### config.mk
export PLATFORM = asap7
export DESIGN_NAME = date_bcd_counter_flat
export DESIGN_NICKNAME = d
export VERILOG_FILES = /design/src/rtl/date_bcd_counter_if.sv /design/src/rtl/date_bcd_counter.sv /design/src/flat_wrapper.sv
export SDC_FILE = /design/constraint.sdc
export NUM_CORES = 1
export LEC_CHECK = 0
export BUFFER_PORTS_ARGS = -buffer_cell BUFx3_ASAP7_75t_R
export CAP_MARGIN = 25
export CORE_MARGIN = 0.75
export CORE_UTILIZATION = 55
export CORNER = TC
export DETAILED_ROUTE_END_ITERATION = 7
export GPL_TIMING_DRIVEN = 0
export HOLD_SLACK_MARGIN = 10.0
export PLACE_DENSITY_LB_ADDON = 0.25
export SLEW_MARGIN = 30
export SYNTH_ARGS = -nofsm -noshare
export SYNTH_HDL_FRONTEND = slang
export SYNTH_SLANG_ARGS = --single-unit
### constraint.sdc
# times in ps, capacitances in fF
create_clock -name clk -period 483 [get_ports clk]
set_input_delay 72.45 -clock clk [delete_from_list [all_inputs] [get_ports clk]]
set_output_delay 72.45 -clock clk [all_outputs]
set_load 1 [all_outputs]
### src/rtl/date_bcd_counter_if.sv
// Signal bundle between the tick/load source and the BCD calendar block.
// The inputs are single-cycle enables sampled on every clock and always accepted,
// so there is no ready; load_err is the only response and pulses for one cycle.
interface date_bcd_counter_if;
   logic        day_tick;
   logic        swap_tick;
   logic        load;
   logic [7:0]  load_day;
   logic [7:0]  load_month;
   logic [15:0] load_year;
   logic        load_err;
   logic        date_year;
   logic [3:0]  num3;
   logic [3:0]  num2;
   logic [3:0]  num1;
   logic [3:0]  num0;

   modport master (
      output day_tick, swap_tick, load, load_day, load_month, load_year,
      input  load_err, date_year, num3, num2, num1, num0
   );

   modport slave (
      input  day_tick, swap_tick, load, load_day, load_month, load_year,
      output load_err, date_year, num3, num2, num1, num0
   );
endinterface

### src/rtl/date_bcd_counter.sv
// BCD calendar (DD.MM / YYYY) with Gregorian leap years, validated loads and a
// periodic date/year display toggle feeding a four-digit seven-segment driver.
module date_bcd_counter #(
   parameter logic [7:0]  RESET_DAY   = 8'h01,
   parameter logic [7:0]  RESET_MONTH = 8'h01,
   parameter logic [15:0] RESET_YEAR  = 16'h2021,
   parameter int          SWAP_DIV    = 2
) (
   input  logic                clk,
   input  logic                reset,
   date_bcd_counter_if.slave   bus
);

   localparam int SW = (SWAP_DIV > 1) ? $clog2(SWAP_DIV) : 1;

   logic [7:0]    day_q, month_q, day_n, month_n;
   logic [15:0]   year_q, year_n;
   logic [SW-1:0] swap_cnt_q, swap_cnt_n;
   logic          show_year_q, show_year_n;
   logic          err_n;
   logic [7:0]    cur_len;
   logic          load_ok;

   // Two-digit BCD divisibility by 4, decided on the digits alone.
   function automatic logic div4(input logic [3:0] t, input logic [3:0] o);
      if (!t[0]) return (o == 4'd0) || (o == 4'd4) || (o == 4'd8);
      else       return (o == 4'd2) || (o == 4'd6);
   endfunction

   function automatic logic is_leap(input logic [15:0] y);
      if (y[7:0] != 8'h00) return div4(y[7:4], y[3:0]);
      else                 return div4(y[15:12], y[11:8]);
   endfunction

   function automatic logic [7:0] month_len(input logic [7:0] m, input logic leap);
      case (m)
         8'h02:                      return leap ? 8'h29 : 8'h28;
         8'h04, 8'h06, 8'h09, 8'h11: return 8'h30;
         default:                    return 8'h31;
      endcase
   endfunction

   function automatic logic [7:0] inc_bcd8(input logic [7:0] v);
      if (v[3:0] == 4'd9) return {v[7:4] + 4'd1, 4'd0};
      else                return {v[7:4], v[3:0] + 4'd1};
   endfunction

   function automatic logic [15:0] inc_bcd16(input logic [15:0] v);
      logic [15:0] r;
      logic        c;
      r = v;
      c = 1'b1;
      for (int i = 0; i < 4; i++) begin
         if (c) begin
            if (r[i*4 +: 4] == 4'd9) begin
               r[i*4 +: 4] = 4'd0;
            end else begin
               r[i*4 +: 4] = r[i*4 +: 4] + 4'd1;
               c = 1'b0;
            end
         end
      end
      return r;
   endfunction

   function automatic logic digits_ok(input logic [31:0] v);
      logic ok;
      ok = 1'b1;
      for (int i = 0; i < 8; i++) begin
         if (v[i*4 +: 4] > 4'd9) ok = 1'b0;
      end
      return ok;
   endfunction

   // Valid BCD compares correctly as plain binary, so range checks need no conversion.
   always_comb begin
      cur_len = month_len(month_q, is_leap(year_q));
      load_ok = digits_ok({bus.load_year, bus.load_month, bus.load_day}) &&
                (bus.load_month >= 8'h01) && (bus.load_month <= 8'h12) &&
                (bus.load_day   >= 8'h01) &&
                (bus.load_day   <= month_len(bus.load_month, is_leap(bus.load_year)));
   end

   always_comb begin
      day_n       = day_q;
      month_n     = month_q;
      year_n      = year_q;
      err_n       = 1'b0;
      swap_cnt_n  = swap_cnt_q;
      show_year_n = show_year_q;

      if (bus.load) begin
         if (load_ok) begin
            day_n   = bus.load_day;
            month_n = bus.load_month;
            year_n  = bus.load_year;
         end else begin
            err_n = 1'b1;
         end
      end else if (bus.day_tick) begin
         if (day_q >= cur_len) begin
            day_n = 8'h01;
            if (month_q == 8'h12) begin
               month_n = 8'h01;
               year_n  = inc_bcd16(year_q);
            end else begin
               month_n = inc_bcd8(month_q);
            end
         end else begin
            day_n = inc_bcd8(day_q);
         end
      end

      if (bus.swap_tick) begin
         if (swap_cnt_q == SW'(SWAP_DIV - 1)) begin
            swap_cnt_n  = '0;
            show_year_n = ~show_year_q;
         end else begin
            swap_cnt_n = swap_cnt_q + SW'(1);
         end
      end
   end

   always_ff @(posedge clk or posedge reset) begin
      if (reset) begin
         day_q       <= RESET_DAY;
         month_q     <= RESET_MONTH;
         year_q      <= RESET_YEAR;
         swap_cnt_q  <= '0;
         show_year_q <= 1'b0;
      end else begin
         day_q       <= day_n;
         month_q     <= month_n;
         year_q      <= year_n;
         swap_cnt_q  <= swap_cnt_n;
         show_year_q <= show_year_n;
      end
   end

   // Display registers follow the state one clock later; load_err answers the load directly.
   always_ff @(posedge clk or posedge reset) begin
      if (reset) begin
         bus.load_err  <= 1'b0;
         bus.date_year <= 1'b0;
         bus.num3      <= RESET_DAY[7:4];
         bus.num2      <= RESET_DAY[3:0];
         bus.num1      <= RESET_MONTH[7:4];
         bus.num0      <= RESET_MONTH[3:0];
      end else begin
         bus.load_err  <= err_n;
         bus.date_year <= show_year_q;
         if (show_year_q) begin
            bus.num3 <= year_q[15:12];
            bus.num2 <= year_q[11:8];
            bus.num1 <= year_q[7:4];
            bus.num0 <= year_q[3:0];
         end else begin
            bus.num3 <= day_q[7:4];
            bus.num2 <= day_q[3:0];
            bus.num1 <= month_q[7:4];
            bus.num0 <= month_q[3:0];
         end
      end
   end

endmodule
### src/flat_wrapper.sv
// flat-port wrapper written by rule: the top's interface ports become plain ports
module date_bcd_counter_flat 
#(
   parameter logic [7:0]  RESET_DAY   = 8'h01,
   parameter logic [7:0]  RESET_MONTH = 8'h01,
   parameter logic [15:0] RESET_YEAR  = 16'h2021,
   parameter int          SWAP_DIV    = 2
)
  (clk, reset, bus_day_tick, bus_swap_tick, bus_load, bus_load_day, bus_load_month, bus_load_year, bus_load_err, bus_date_year, bus_num3, bus_num2, bus_num1, bus_num0);
  date_bcd_counter_if bus_i ();
  input  logic clk;
  input  logic reset;
  input wire logic [$bits(bus_i.day_tick)-1:0] bus_day_tick;
  input wire logic [$bits(bus_i.swap_tick)-1:0] bus_swap_tick;
  input wire logic [$bits(bus_i.load)-1:0] bus_load;
  input wire logic [$bits(bus_i.load_day)-1:0] bus_load_day;
  input wire logic [$bits(bus_i.load_month)-1:0] bus_load_month;
  input wire logic [$bits(bus_i.load_year)-1:0] bus_load_year;
  output wire logic [$bits(bus_i.load_err)-1:0] bus_load_err;
  output wire logic [$bits(bus_i.date_year)-1:0] bus_date_year;
  output wire logic [$bits(bus_i.num3)-1:0] bus_num3;
  output wire logic [$bits(bus_i.num2)-1:0] bus_num2;
  output wire logic [$bits(bus_i.num1)-1:0] bus_num1;
  output wire logic [$bits(bus_i.num0)-1:0] bus_num0;
  assign bus_i.day_tick = bus_day_tick;
  assign bus_i.swap_tick = bus_swap_tick;
  assign bus_i.load = bus_load;
  assign bus_i.load_day = bus_load_day;
  assign bus_i.load_month = bus_load_month;
  assign bus_i.load_year = bus_load_year;
  assign bus_load_err = bus_i.load_err;
  assign bus_date_year = bus_i.date_year;
  assign bus_num3 = bus_i.num3;
  assign bus_num2 = bus_i.num2;
  assign bus_num1 = bus_i.num1;
  assign bus_num0 = bus_i.num0;
  date_bcd_counter #(.RESET_DAY(RESET_DAY), .RESET_MONTH(RESET_MONTH), .RESET_YEAR(RESET_YEAR), .SWAP_DIV(SWAP_DIV)) u_core (.clk(clk), .reset(reset), .bus(bus_i));
endmodule
==> results.md, run 1 <==
| Result | This run | Unit |
| --- | --- | --- |
| Avg Inst Size Synth | 0.127 | um^2 |
| Clock-pin slew on the worst setup and hold paths | 48 | ps |
| Post-route worst setup slack | 82.1 | ps |
| Final critical-path required period | 401 | ps |
| Share of the clock period used by the worst path after layout | 83.0 | % |
| Number of buffers created by CTS | 5 | - |
| Number of diodes | 0 | - |
| Routed len/inst | 2.09 | um |
| Final GP Congestion | 0.627 | - |
| Level count of the clock H-tree | 2 | - |
| Top flip-flop cell by instance count after synthesis | DFFASRHQNx1 | - |
| Final Routed Wirelength | 1300 | um |
| Number of ports placed on the die boundary | 55 | - |
| Final-report hold violation count | 0 | - |
| Hold/Removal Path Class | input port to asynchronous set/reset pin | - |
| Largest buffer count on any clock path | 2 | - |
| Max IR drop VDD | 3.67 | mV |
| Cells along the critical path | INVx1 -> OR4x1 -> AO21x1 -> AO32x1 -> BUFx3 -> OR2x2 -> BUFx3 -> OR5x2 -> OAI21x1 | - |
| Worst-path fanout max | 10 | - |
| Synthesized area | 55.2 | um^2 |
| Data arrival time of the worst path | 440 | ps |
| Slew at the pin closest to its max-slew limit | 71.0 | ps |
| Vias after detailed routing | 4676 | - |
| Kind of start point of the critical path | register | - |
| Post-CTS setup-driven buffer insertion count | 0 | - |
| Fraction of registers with async set or reset after synthesis | 100 | % |
| Chip height | 11.5 | um |
| Max Clock Freq | 2.49 | GHz |
| Number of core rows | 36 | - |
| Half-perimeter wire length of the detailed placement result | 996 | um |
| Die ar. | 133 | um^2 |
| Number of detailed-routing iterations run before antenna repair | 4 | - |
| Pin count of the biggest net entering global routing | 19 | - |
| Via-to-Cell Ratio | 7.52 | - |
| Count of final max-slew check failures | 0 | - |
| CP max stage delay | 87 | ps |
| Total congestion overflow | 0 | - |
| Number of design rule violations left after detail routing | 0 | - |
| Slowest cell on crit path | DFFASRHQNx1 | - |
| Required @ worst endpoint | 522 | ps |
| Port Buffers | 52 | - |
| Starting density of the core | 56.9 | % |
| Number of distinct library cells after synthesis | 36 | - |
| Final #Nets | 586 | - |
| Layout area overhead | 18.6 | % |
| Warnings from Yosys | 1 | - |
| TNS Setup | 0 | ps |
| GRT Overall Usage | 11.8 | % |
| Static leakage | 44.0 | nW |
| Worst-skew pair later-pin latency | 59 | ps |
| First-pass GRT wire length | 2060 | um |
| Run status | complete, no violations | - |
| Most used cells in the layout excluding fill and tap cells | INVx1 (59), BUFx3 (59), DFFASRHQNx1 (52), TIEHIx1 (52), OA21x2 (42) | - |
| FF+latch count, synth | 52 | - |
| First DRT Iteration DRCs | 126 | - |
| WS Path Type | register to register | - |
| Number of max-cap violations | 0 | - |
| Finish-stage setup viols | 0 | - |
| Post-placement worst setup slack | 71.4 | ps |
| Cell count after synthesis | 435 | - |
| Internal reg-to-reg setup slack | 82 | ps |
| Critical Path End Type | register | - |
| Final worst clock skew | 6.44 | ps |
| CTS tree | done | - |
| Fraction of final layout cells sized beyond drive strength 1 | 34.5 | % |
| Slew HR | 77.8 | % |
| Antenna-violating nets left | 0 | - |
| Via count of the first global-routing pass | 4245 | - |
| RSZ-0062 raised after global routing | false | - |
| Worst Path Buf+Inv | 3 | - |
| Clock root buffer | BUFx2 | - |
| Chip width | 11.5 | um |
| Cell repeated most along the worst path | BUFx3 | - |
| Pwr Density | 11200 | nW/um^2 |
| Crit path max-delay family | simple AND/OR/NAND/NOR gates | - |
| Filler Cells Inserted | 556 | - |
| Number of clock sinks | 52 | - |
| Share of the yosys chip area belonging to registers | 35.7 | % |
| Core region area | 97.1 | um^2 |
-- cells in the mapped netlist, types with 5 or more instances --
cell	instances	area, um^2
OR2x2	6	0.525
AO32x1	17	1.98
AND4x1	9	0.919
NOR2x1	21	1.84
OAI21x1	8	0.933
AO221x1	5	0.729
OR3x1	18	1.57
OR4x1	14	1.43
BUFx2	18	1.31
OA211x2	9	1.05
INVx1	60	2.62
DFFASRHQNx1	52	19.7
AND3x1	16	1.40
NAND2x1	25	2.19
AO22x1	10	1.31
OA21x2	42	4.29
AO21x1	30	2.62
AOI21x1	8	0.933
AND2x2	22	1.92
OR5x1	7	0.816
BUFx3	7	0.612
AND5x1	5	0.583
-- logic make-up after synthesis --
| family | Yosys count | synth area share (%) |
|---|---|---|
| AO/OA/AOI/OAI | 140 | 28.7 |
| XOR/XNOR | 4 | 1.16 |
| buffers and inverters | 87 | 8.61 |
| flip-flops | 52 | 35.7 |
| other | 1 | 0.0792 |
| AND/OR/NAND/NOR | 151 | 25.8 |
-- through the flow --
step / power, mW / hold slack, ps / instances / utilization, % / instance area, um^2
5_1_grt: 0.758 / 27.0 / 622 / 67.5 / 65.5
3_3_place_gp: 0.663 / 66.7 / 610 / 66.0 / 64.1
6_report: 0.734 / 28.0 / 622 / 67.5 / 65.5
2_1_floorplan: 0.583 / 63.6 / 486 / - / 57.4
3_5_place_dp: 0.670 / 67.8 / 613 / 66.7 / 64.7
4_1_cts: 0.729 / 12.4 / 621 / 67.4 / 65.4
-- what timing repair did --
item / CTS / global route
hold endpoints to repair: 0 / 7
hold buffers: 0 / 1
gates resized for setup: 0 / 0
-- state kept, by name (all words and copies together), names as in the netlist --
signal	count
u_core.bus.num2	4
u_core.show_year_q	1
u_core.bus.num0	4
u_core.bus.num3	4
u_core.bus.num1	4
u_core.bus.date_year	1
u_core.year_q	16
u_core.month_q	8
u_core.day_q	8
u_core.swap_cnt_q	1
u_core.bus.load_err	1
-- report_power, final --
part	switching (mW)	leakage (nW)	internal [mW]	total (mW)
Combinational	0.198	34.2	0.209	0.406
Clock	0.0409	0.793	0.0222	0.0631
Sequential	0.0561	9.02	0.208	0.264
-- routing by layer --
layer	vias to the layer above	GRT usage [%]	wire, um
M1	1739	-	-
M2	2499	27.2	439
M3	401	24.9	657
M4	37	3.23	177
M5	0	1.95	29
M6	0	0	0
M7	-	0	0
-- worst paths after layout --
kind,start,end,cells past startpoint
setup / recovery,u_core.month_q[1],u_core.year_q[3],9
hold / removal,reset,u_core.bus.num3[0],3
setup reg to reg,u_core.month_q[1],u_core.year_q[3],9
hold reg to reg,u_core.year_q[14],u_core.year_q[14],1
max in group asynchronous,reset,u_core.month_q[0],5
min in group clk,bus_swap_tick,u_core.swap_cnt_q,2
-- tightest hold or removal path: cells and delay by family --
family	cells	cell delay, ps
buffers and inverters	3	53
-- final cells by class --
type                            count  area [um^2]  share of cell area (%)
Buffer                             26         2.07                    3.16
Sequential cell                    52         19.7                    30.1
Clock buffer                        7        0.642                   0.979
Tap cell                           72         2.10                    3.20
Timing Repair Buffer               56         5.23                    7.99
Multi-Input combinational cell    295         30.7                    46.9
Tie cell                           52         2.27                    3.47
Inverter                           61         2.70                    4.12
Clock inverter                      1       0.0729                   0.111
Power figures use the tool's default switching activity.
==> inputs of run 2 (changes only) <==
- CORE_UTILIZATION: 55 -> 53
- clock period: 483 -> 340 ps (I/O delays scaled with it)
==> results.md, run 2 (synthesized netlist as in run 1, its figures left out) <==
| Result | This run | Unit |
| --- | --- | --- |
| Run status | finished, violations left | - |
| Failing checks | setup timing | - |
| Number of design rule violations left after detail routing | 0 | - |
| Hold/Removal Path Class | input port to register | - |
| Number of diodes | 0 | - |
| Vias after detailed routing | 5022 | - |
| Final Power | 1.13 | mW |
| First-pass GRT wire length | 2100 | um |
| RSZ-0062 raised after global routing | true | - |
| Number of ports placed on the die boundary | 55 | - |
| Half-perimeter wire length of the detailed placement result | 989 | um |
| Largest buffer count on any clock path | 2 | - |
| Worst Path Buf+Inv | 2 | - |
| Number of clock sinks | 52 | - |
| Logic depth of the worst register-to-register path | 8 | - |
| Layout area overhead | 26.2 | % |
| Largest register FFs | 16 | - |
| Cell repeated most along the worst path | OR4x1 | - |
| Routed len/inst | 2.09 | um |
| Most common cell after layout, fill and taps aside | BUFx3 | - |
| Clock-pin slew on the worst setup and hold paths | 48 | ps |
| Worst-skew pair later-pin latency | 61 | ps |
| Number of buffers created by CTS | 5 | - |
| Clock root buffer | BUFx2 | - |
| Level count of the clock H-tree | 2 | - |
| GRT Overall Usage | 12.0 | % |
| Port Buffers | 52 | - |
| Final-report hold violation count | 0 | - |
| FF-to-FF Start | u_core.month_q[1] | - |
| Slew HR | 77.5 | % |
| Share of the clock period used by the worst path after layout | 104 | % |
| Hold path startpoint | bus_load_year[14] | - |
| Post-route worst setup slack | -13.2 | ps |
| Required @ worst endpoint | 399 | ps |
| Final #Nets | 621 | - |
| Slowest cell on crit path | DFFASRHQNx1 | - |
| Data arrival time of the worst path | 412 | ps |
| Utilization after layout | 68.7 | % |
| CP max stage delay | 79 | ps |
| CTS tree | done | - |
| Max Clock Freq | 2.83 | GHz |
| Number of cells on the critical path | 8 | - |
| Finish-stage setup viols | 14 | - |
| Core region area | 101 | um^2 |
| Pwr Density | 16300 | nW/um^2 |
| RR Endpoint | u_core.year_q[8] | - |
| Chip height | 11.7 | um |
| Most used cells in the layout excluding fill and tap cells | BUFx3 (91), INVx1 (56), DFFASRHQNx1 (52), TIEHIx1 (52), OA21x2 (43) | - |
| Cell Count, Final, Fillers Out | 659 | - |
| Via-to-Cell Ratio | 7.62 | - |
| Antenna-violating nets left | 0 | - |
| Min-Delay Endpoint | u_core.year_q[14] | - |
| Via count of the first global-routing pass | 4362 | - |
| Top Registers | u_core.year_q x16, u_core.day_q x8, u_core.month_q x8 | - |
| WS Path Type | register to register | - |
| Die ar. | 137 | um^2 |
| Worst-path fanout max | 7 | - |
| Max IR drop VDD | 6.90 | mV |
| Count of final max-slew check failures | 0 | - |
| Final Routed Wirelength | 1380 | um |
| Final worst clock skew | 7.07 | ps |
| Number of max-cap violations | 0 | - |
| Final critical-path required period | 353 | ps |
| Starting density of the core | 54.4 | % |
| Total congestion overflow | 0 | - |
| Final GP Congestion | 0.610 | - |
| Slew at the pin closest to its max-slew limit | 71.9 | ps |
| Hold-critical path depth | 4 | - |
| Kind of start point of the critical path | register | - |
| First DRT Iteration DRCs | 144 | - |
| Static leakage | 49.9 | nW |
| Internal reg-to-reg setup slack | -13 | ps |
| Chip width | 11.7 | um |
| Crit path max-delay family | simple AND/OR/NAND/NOR gates | - |
| Number of detailed-routing iterations run before antenna repair | 4 | - |
| Pin count of the biggest net entering global routing | 22 | - |
| Number of core rows | 37 | - |
| Fraction of final layout cells sized beyond drive strength 1 | 40.2 | % |
| Most flops, register | u_core.year_q | - |
| Critical Path End Type | register | - |
| Cells along the critical path | INVx2 -> OR4x1 -> AO21x1 -> AO32x1 -> BUFx6f -> OR4x2 -> OR4x1 -> OA211x2 | - |
| Number of placed instances, taps included | 614 | - |
-- run 2: changes by cell type in the layout (fill, tap and decap cells not counted), sizes merged --
| cell | previous run | this run |
|---|---|---|
| OA21 | 42 | 43 |
| BUF | 89 | 121 |
| OR2 | 6 | 7 |
| INV | 62 | 63 |
-- run 2: worst max-delay path by stage --
stage                           start               end  slack (ps)
CTS                 u_core.month_q[1]  u_core.year_q[8]          -7
detailed placement  bus_load_month[7]  u_core.year_q[3]         -50
global route        u_core.month_q[4]  u_core.year_q[8]         -18
floorplan           u_core.month_q[5]  u_core.year_q[8]         -18
global placement    bus_load_month[7]  u_core.year_q[3]         -50
finish              u_core.month_q[1]  u_core.year_q[8]         -13
-- run 2: routing by layer --
| layer | track usage, % | wire, um | vias to the layer above |
|---|---|---|---|
| M1 | - | - | 1812 |
| M2 | 27.3 | 435 | 2646 |
| M3 | 24.8 | 692 | 519 |
| M4 | 3.53 | 210 | 45 |
| M5 | 3.20 | 38 | 0 |
| M6 | 0 | 0 | 0 |
| M7 | 0 | 0 | - |
-- run 2: worst min-delay path, delay by kind of cell --
family                 cells  cell delay (ps)
AO/OA/AOI/OAI              2               17
buffers and inverters      1               15
AND/OR/NAND/NOR            1               15
-- run 2: cell type report --
cell class / count / area, um^2
Inverter: 61 / 2.74
Tie cell: 52 / 2.27
Sequential cell: 52 / 19.7
Fill cell: 522 / 31.7
Clock inverter: 2 / 0.175
Multi-Input combinational cell: 297 / 31.6
Tap cell: 74 / 2.16
Timing Repair Buffer: 91 / 8.33
Buffer: 24 / 2.20
Clock buffer: 6 / 0.539
-- run 2: per-stage QoR --
| step | instance area [um^2] | setup WS (ps) | hold slack (ps) | setup TNS [ps] |
|---|---|---|---|---|
| global placement | 64.5 | -49.6 | 67.8 | -764 |
| floorplan | 57.8 | -17.6 | 63.6 | -110 |
| CTS | 68.1 | -6.51 | 14.2 | -24.0 |
| global route | 69.7 | -18.4 | 11.4 | -202 |
| detailed placement | 65.0 | -49.6 | 66.5 | -781 |
| finish | 69.7 | -13.2 | 15.2 | -66.3 |
-- run 2: where the power goes --
part | switching [mW] | total, mW | leakage (nW) | internal, mW
sequential | 0.0674 | 0.363 | 9.02 | 0.296
combinational | 0.318 | 0.683 | 40.1 | 0.365
clock | 0.0599 | 0.0878 | 0.784 | 0.0279
-- run 2: repair_timing --
| item | 4_1_cts | 5_1_grt |
|---|---|---|
| setup endpoints to repair | 32 | 25 |
| endpoints found under the hold margin | 12 | 0 |
| pin swaps | 5 | 28 |
| resized for setup | 7 | 11 |
| setup buffers | 23 | 11 |
| hold buffers | 3 | 0 |
| gates cloned | 0 | 2 |
==> inputs of run 3 (changes only) <==
--- a/config.mk
+++ b/config.mk
@@ -8,3 +8,2 @@
 export BUFFER_PORTS_ARGS = -buffer_cell BUFx3_ASAP7_75t_R
-export CAP_MARGIN = 25
 export CORE_MARGIN = 0.75
==> constraint.sdc (replaced) <==
# times in ps, capacitances in fF
create_clock -name clk -period 340 [get_ports clk]
set_input_delay 68 -clock clk [delete_from_list [all_inputs] [get_ports clk]]
set_output_delay 68 -clock clk [all_outputs]
set_load 1 [all_outputs]
==> results.md, run 3 (synthesized netlist as in run 1, its figures left out) <==
| Result | This run | Unit |
| --- | --- | --- |
| Data arrival time of the worst path | 415 | ps |
| Worst-skew pair later-pin latency | 59 | ps |
| Pwr Density | 16300 | nW/um^2 |
| Final-report hold violation count | 0 | - |
| Most flops, register | u_core.year_q | - |
| Port Buffers | 52 | - |
| Final GP Congestion | 0.616 | - |
| Layout area overhead | 24.7 | % |
| Final critical-path required period | 359 | ps |
| Chip height | 11.7 | um |
| Fraction of power spent switching nets | 38.9 | % |
| Cell Count, Final, Fillers Out | 649 | - |
| Die ar. | 137 | um^2 |
| Fraction of final layout cells sized beyond drive strength 1 | 38.6 | % |
| Max IR drop VDD | 6.91 | mV |
| Finish-stage setup viols | 17 | - |
| Via count of the first global-routing pass | 4424 | - |
| TNS Setup | -115 | ps |
| Core region area | 101 | um^2 |
| Critical Path End Type | register | - |
| Portion of total power attributed to sequential cells | 32.5 | % |
| Clock root buffer | BUFx2 | - |
| # hold bufs at CTS | 0 | - |
| Number of buffers created by CTS | 5 | - |
| Level count of the clock H-tree | 2 | - |
| Part of the power in combinational logic | 60.0 | % |
| First-pass GRT wire length | 2110 | um |
| Count of final max-slew check failures | 0 | - |
| Number of clock sinks | 52 | - |
| Utilization after layout | 67.9 | % |
| Clock-pin slew on the worst setup and hold paths | 45 | ps |
| Vias after detailed routing | 4897 | - |
| Routed len/inst | 2.09 | um |
| Kind of start point of the critical path | register | - |
| Max Clock Freq | 2.79 | GHz |
| Length of routed wiring on M2 | 433 | um |
| Number of ports placed on the die boundary | 55 | - |
| Most common cell after layout, fill and taps aside | BUFx3 | - |
| Number of core rows | 37 | - |
| CTS tree | done | - |
| Pin count of the biggest net entering global routing | 23 | - |
| First DRT Iteration DRCs | 125 | - |
| GRT Overall Usage | 12.0 | % |
| Via-to-Cell Ratio | 7.55 | - |
| Number of max-cap violations | 0 | - |
| Final #Nets | 611 | - |
| Slew at the pin closest to its max-slew limit | 68.1 | ps |
| RSZ-0062 raised after global routing | true | - |
| Switching Power | 437 | uW |
| Total congestion overflow | 0 | - |
| M4 wire len | 195 | um |
| Antenna-violating nets left | 0 | - |
| Power Internal | 686 | uW |
| Number of placed instances, taps included | 614 | - |
| Slew HR | 78.7 | % |
| Starting density of the core | 54.4 | % |
| Most used cells in the layout excluding fill and tap cells | BUFx3 (83), INVx1 (57), DFFASRHQNx1 (52), TIEHIx1 (52), OA21x2 (42) | - |
| Number of design rule violations left after detail routing | 0 | - |
| Share of the clock period used by the worst path after layout | 106 | % |
| Required @ worst endpoint | 396 | ps |
| Failing checks | setup timing | - |
| Post-route worst setup slack | -19.0 | ps |
| Hold/Removal Path Class | input port to asynchronous set/reset pin | - |
| Final Routed Wirelength | 1360 | um |
| Half-perimeter wire length of the detailed placement result | 1000 | um |
| Largest buffer count on any clock path | 2 | - |
| Share of total power in the clock network | 7.6 | % |
| WS Path Type | register to register | - |
| Run status | finished, violations left | - |
| Worst-path fanout max | 9 | - |
| Top Registers | u_core.year_q x16, u_core.day_q x8, u_core.month_q x8 | - |
| Number of diodes | 0 | - |
| Chip width | 11.7 | um |
| Static leakage | 48.7 | nW |
| Number of detailed-routing iterations run before antenna repair | 4 | - |
| Largest register FFs | 16 | - |
| Final worst clock skew | 7.18 | ps |
| WL M3 | 691 | um |
==> run 3: cell type report <==
type,instances,area (um^2)
fillers,556,32.6
multi-input cells,295,31.2
flip-flops and latches,52,19.7
repair buffers,83,7.84
inverters,61,2.73
tie cells,52,2.27
plain buffers,24,2.22
well taps,74,2.16
clock buffers,8,0.685
==> run 3: path summary, 6_finish.rpt <==
path	from	endpoint	slack (ps)	depth (start not counted)
worst max-delay path	u_core.month_q[0]	u_core.year_q[8]	-19	8
worst min-delay path	reset	u_core.year_q[3]	11	2
worst max register to register	u_core.month_q[0]	u_core.year_q[8]	-19	8
worst min register to register	u_core.year_q[14]	u_core.year_q[14]	67	1
max in group asynchronous	reset	u_core.day_q[0]	252	3
min in group clk	bus_swap_tick	u_core.swap_cnt_q	29	2
==> run 3: worst max-delay path, cell delays in order (launching register included) <==
cell and delay, ps:
DFFASRHQNx1 68, BUFx4f 30, OR4x1 44, AO21x1 24, AO32x1 33, BUFx6f 22, OR4x2 56, OR4x1 40
OA211x2 36
==> run 3: power by group through the flow <==
stage	combinational, mW	sequential [mW]	clock, mW
global placement	0.568	0.380	0
finish	0.673	0.364	0.0849
detailed placement	0.576	0.382	0
CTS	0.645	0.363	0.0854
global route	0.701	0.369	0.0900
floorplan	0.464	0.369	0
==> run 3: per-layer routing <==
layer	vias up	share of wire, %	track usage (%)
M6	0	0	0
M7	-	0	0
M2	2607	32	27.4
M5	0	2.6	2.23
M3	455	51	25.7
M4	46	14	3.21
M1	1789	-	-
==> run 3: timing repair <==
item,4_1_cts,5_1_grt
setup buffers,22,7
resized for setup,8,6
cloned,0,0
pin swaps,5,13
setup endpoints to repair,32,26
==> run 3: stage by stage <==
step	setup WS, ps	area, um^2	hold WS, ps	total power, mW
floorplan	-18.7	57.8	63.6	0.833
global placement	-57.2	64.5	66.7	0.948
detailed placement	-58.3	65.0	69.4	0.958
CTS	-8.55	67.9	12.7	1.09
global route	-21.0	68.8	10.6	1.16
finish	-19.0	68.8	11.3	1.12
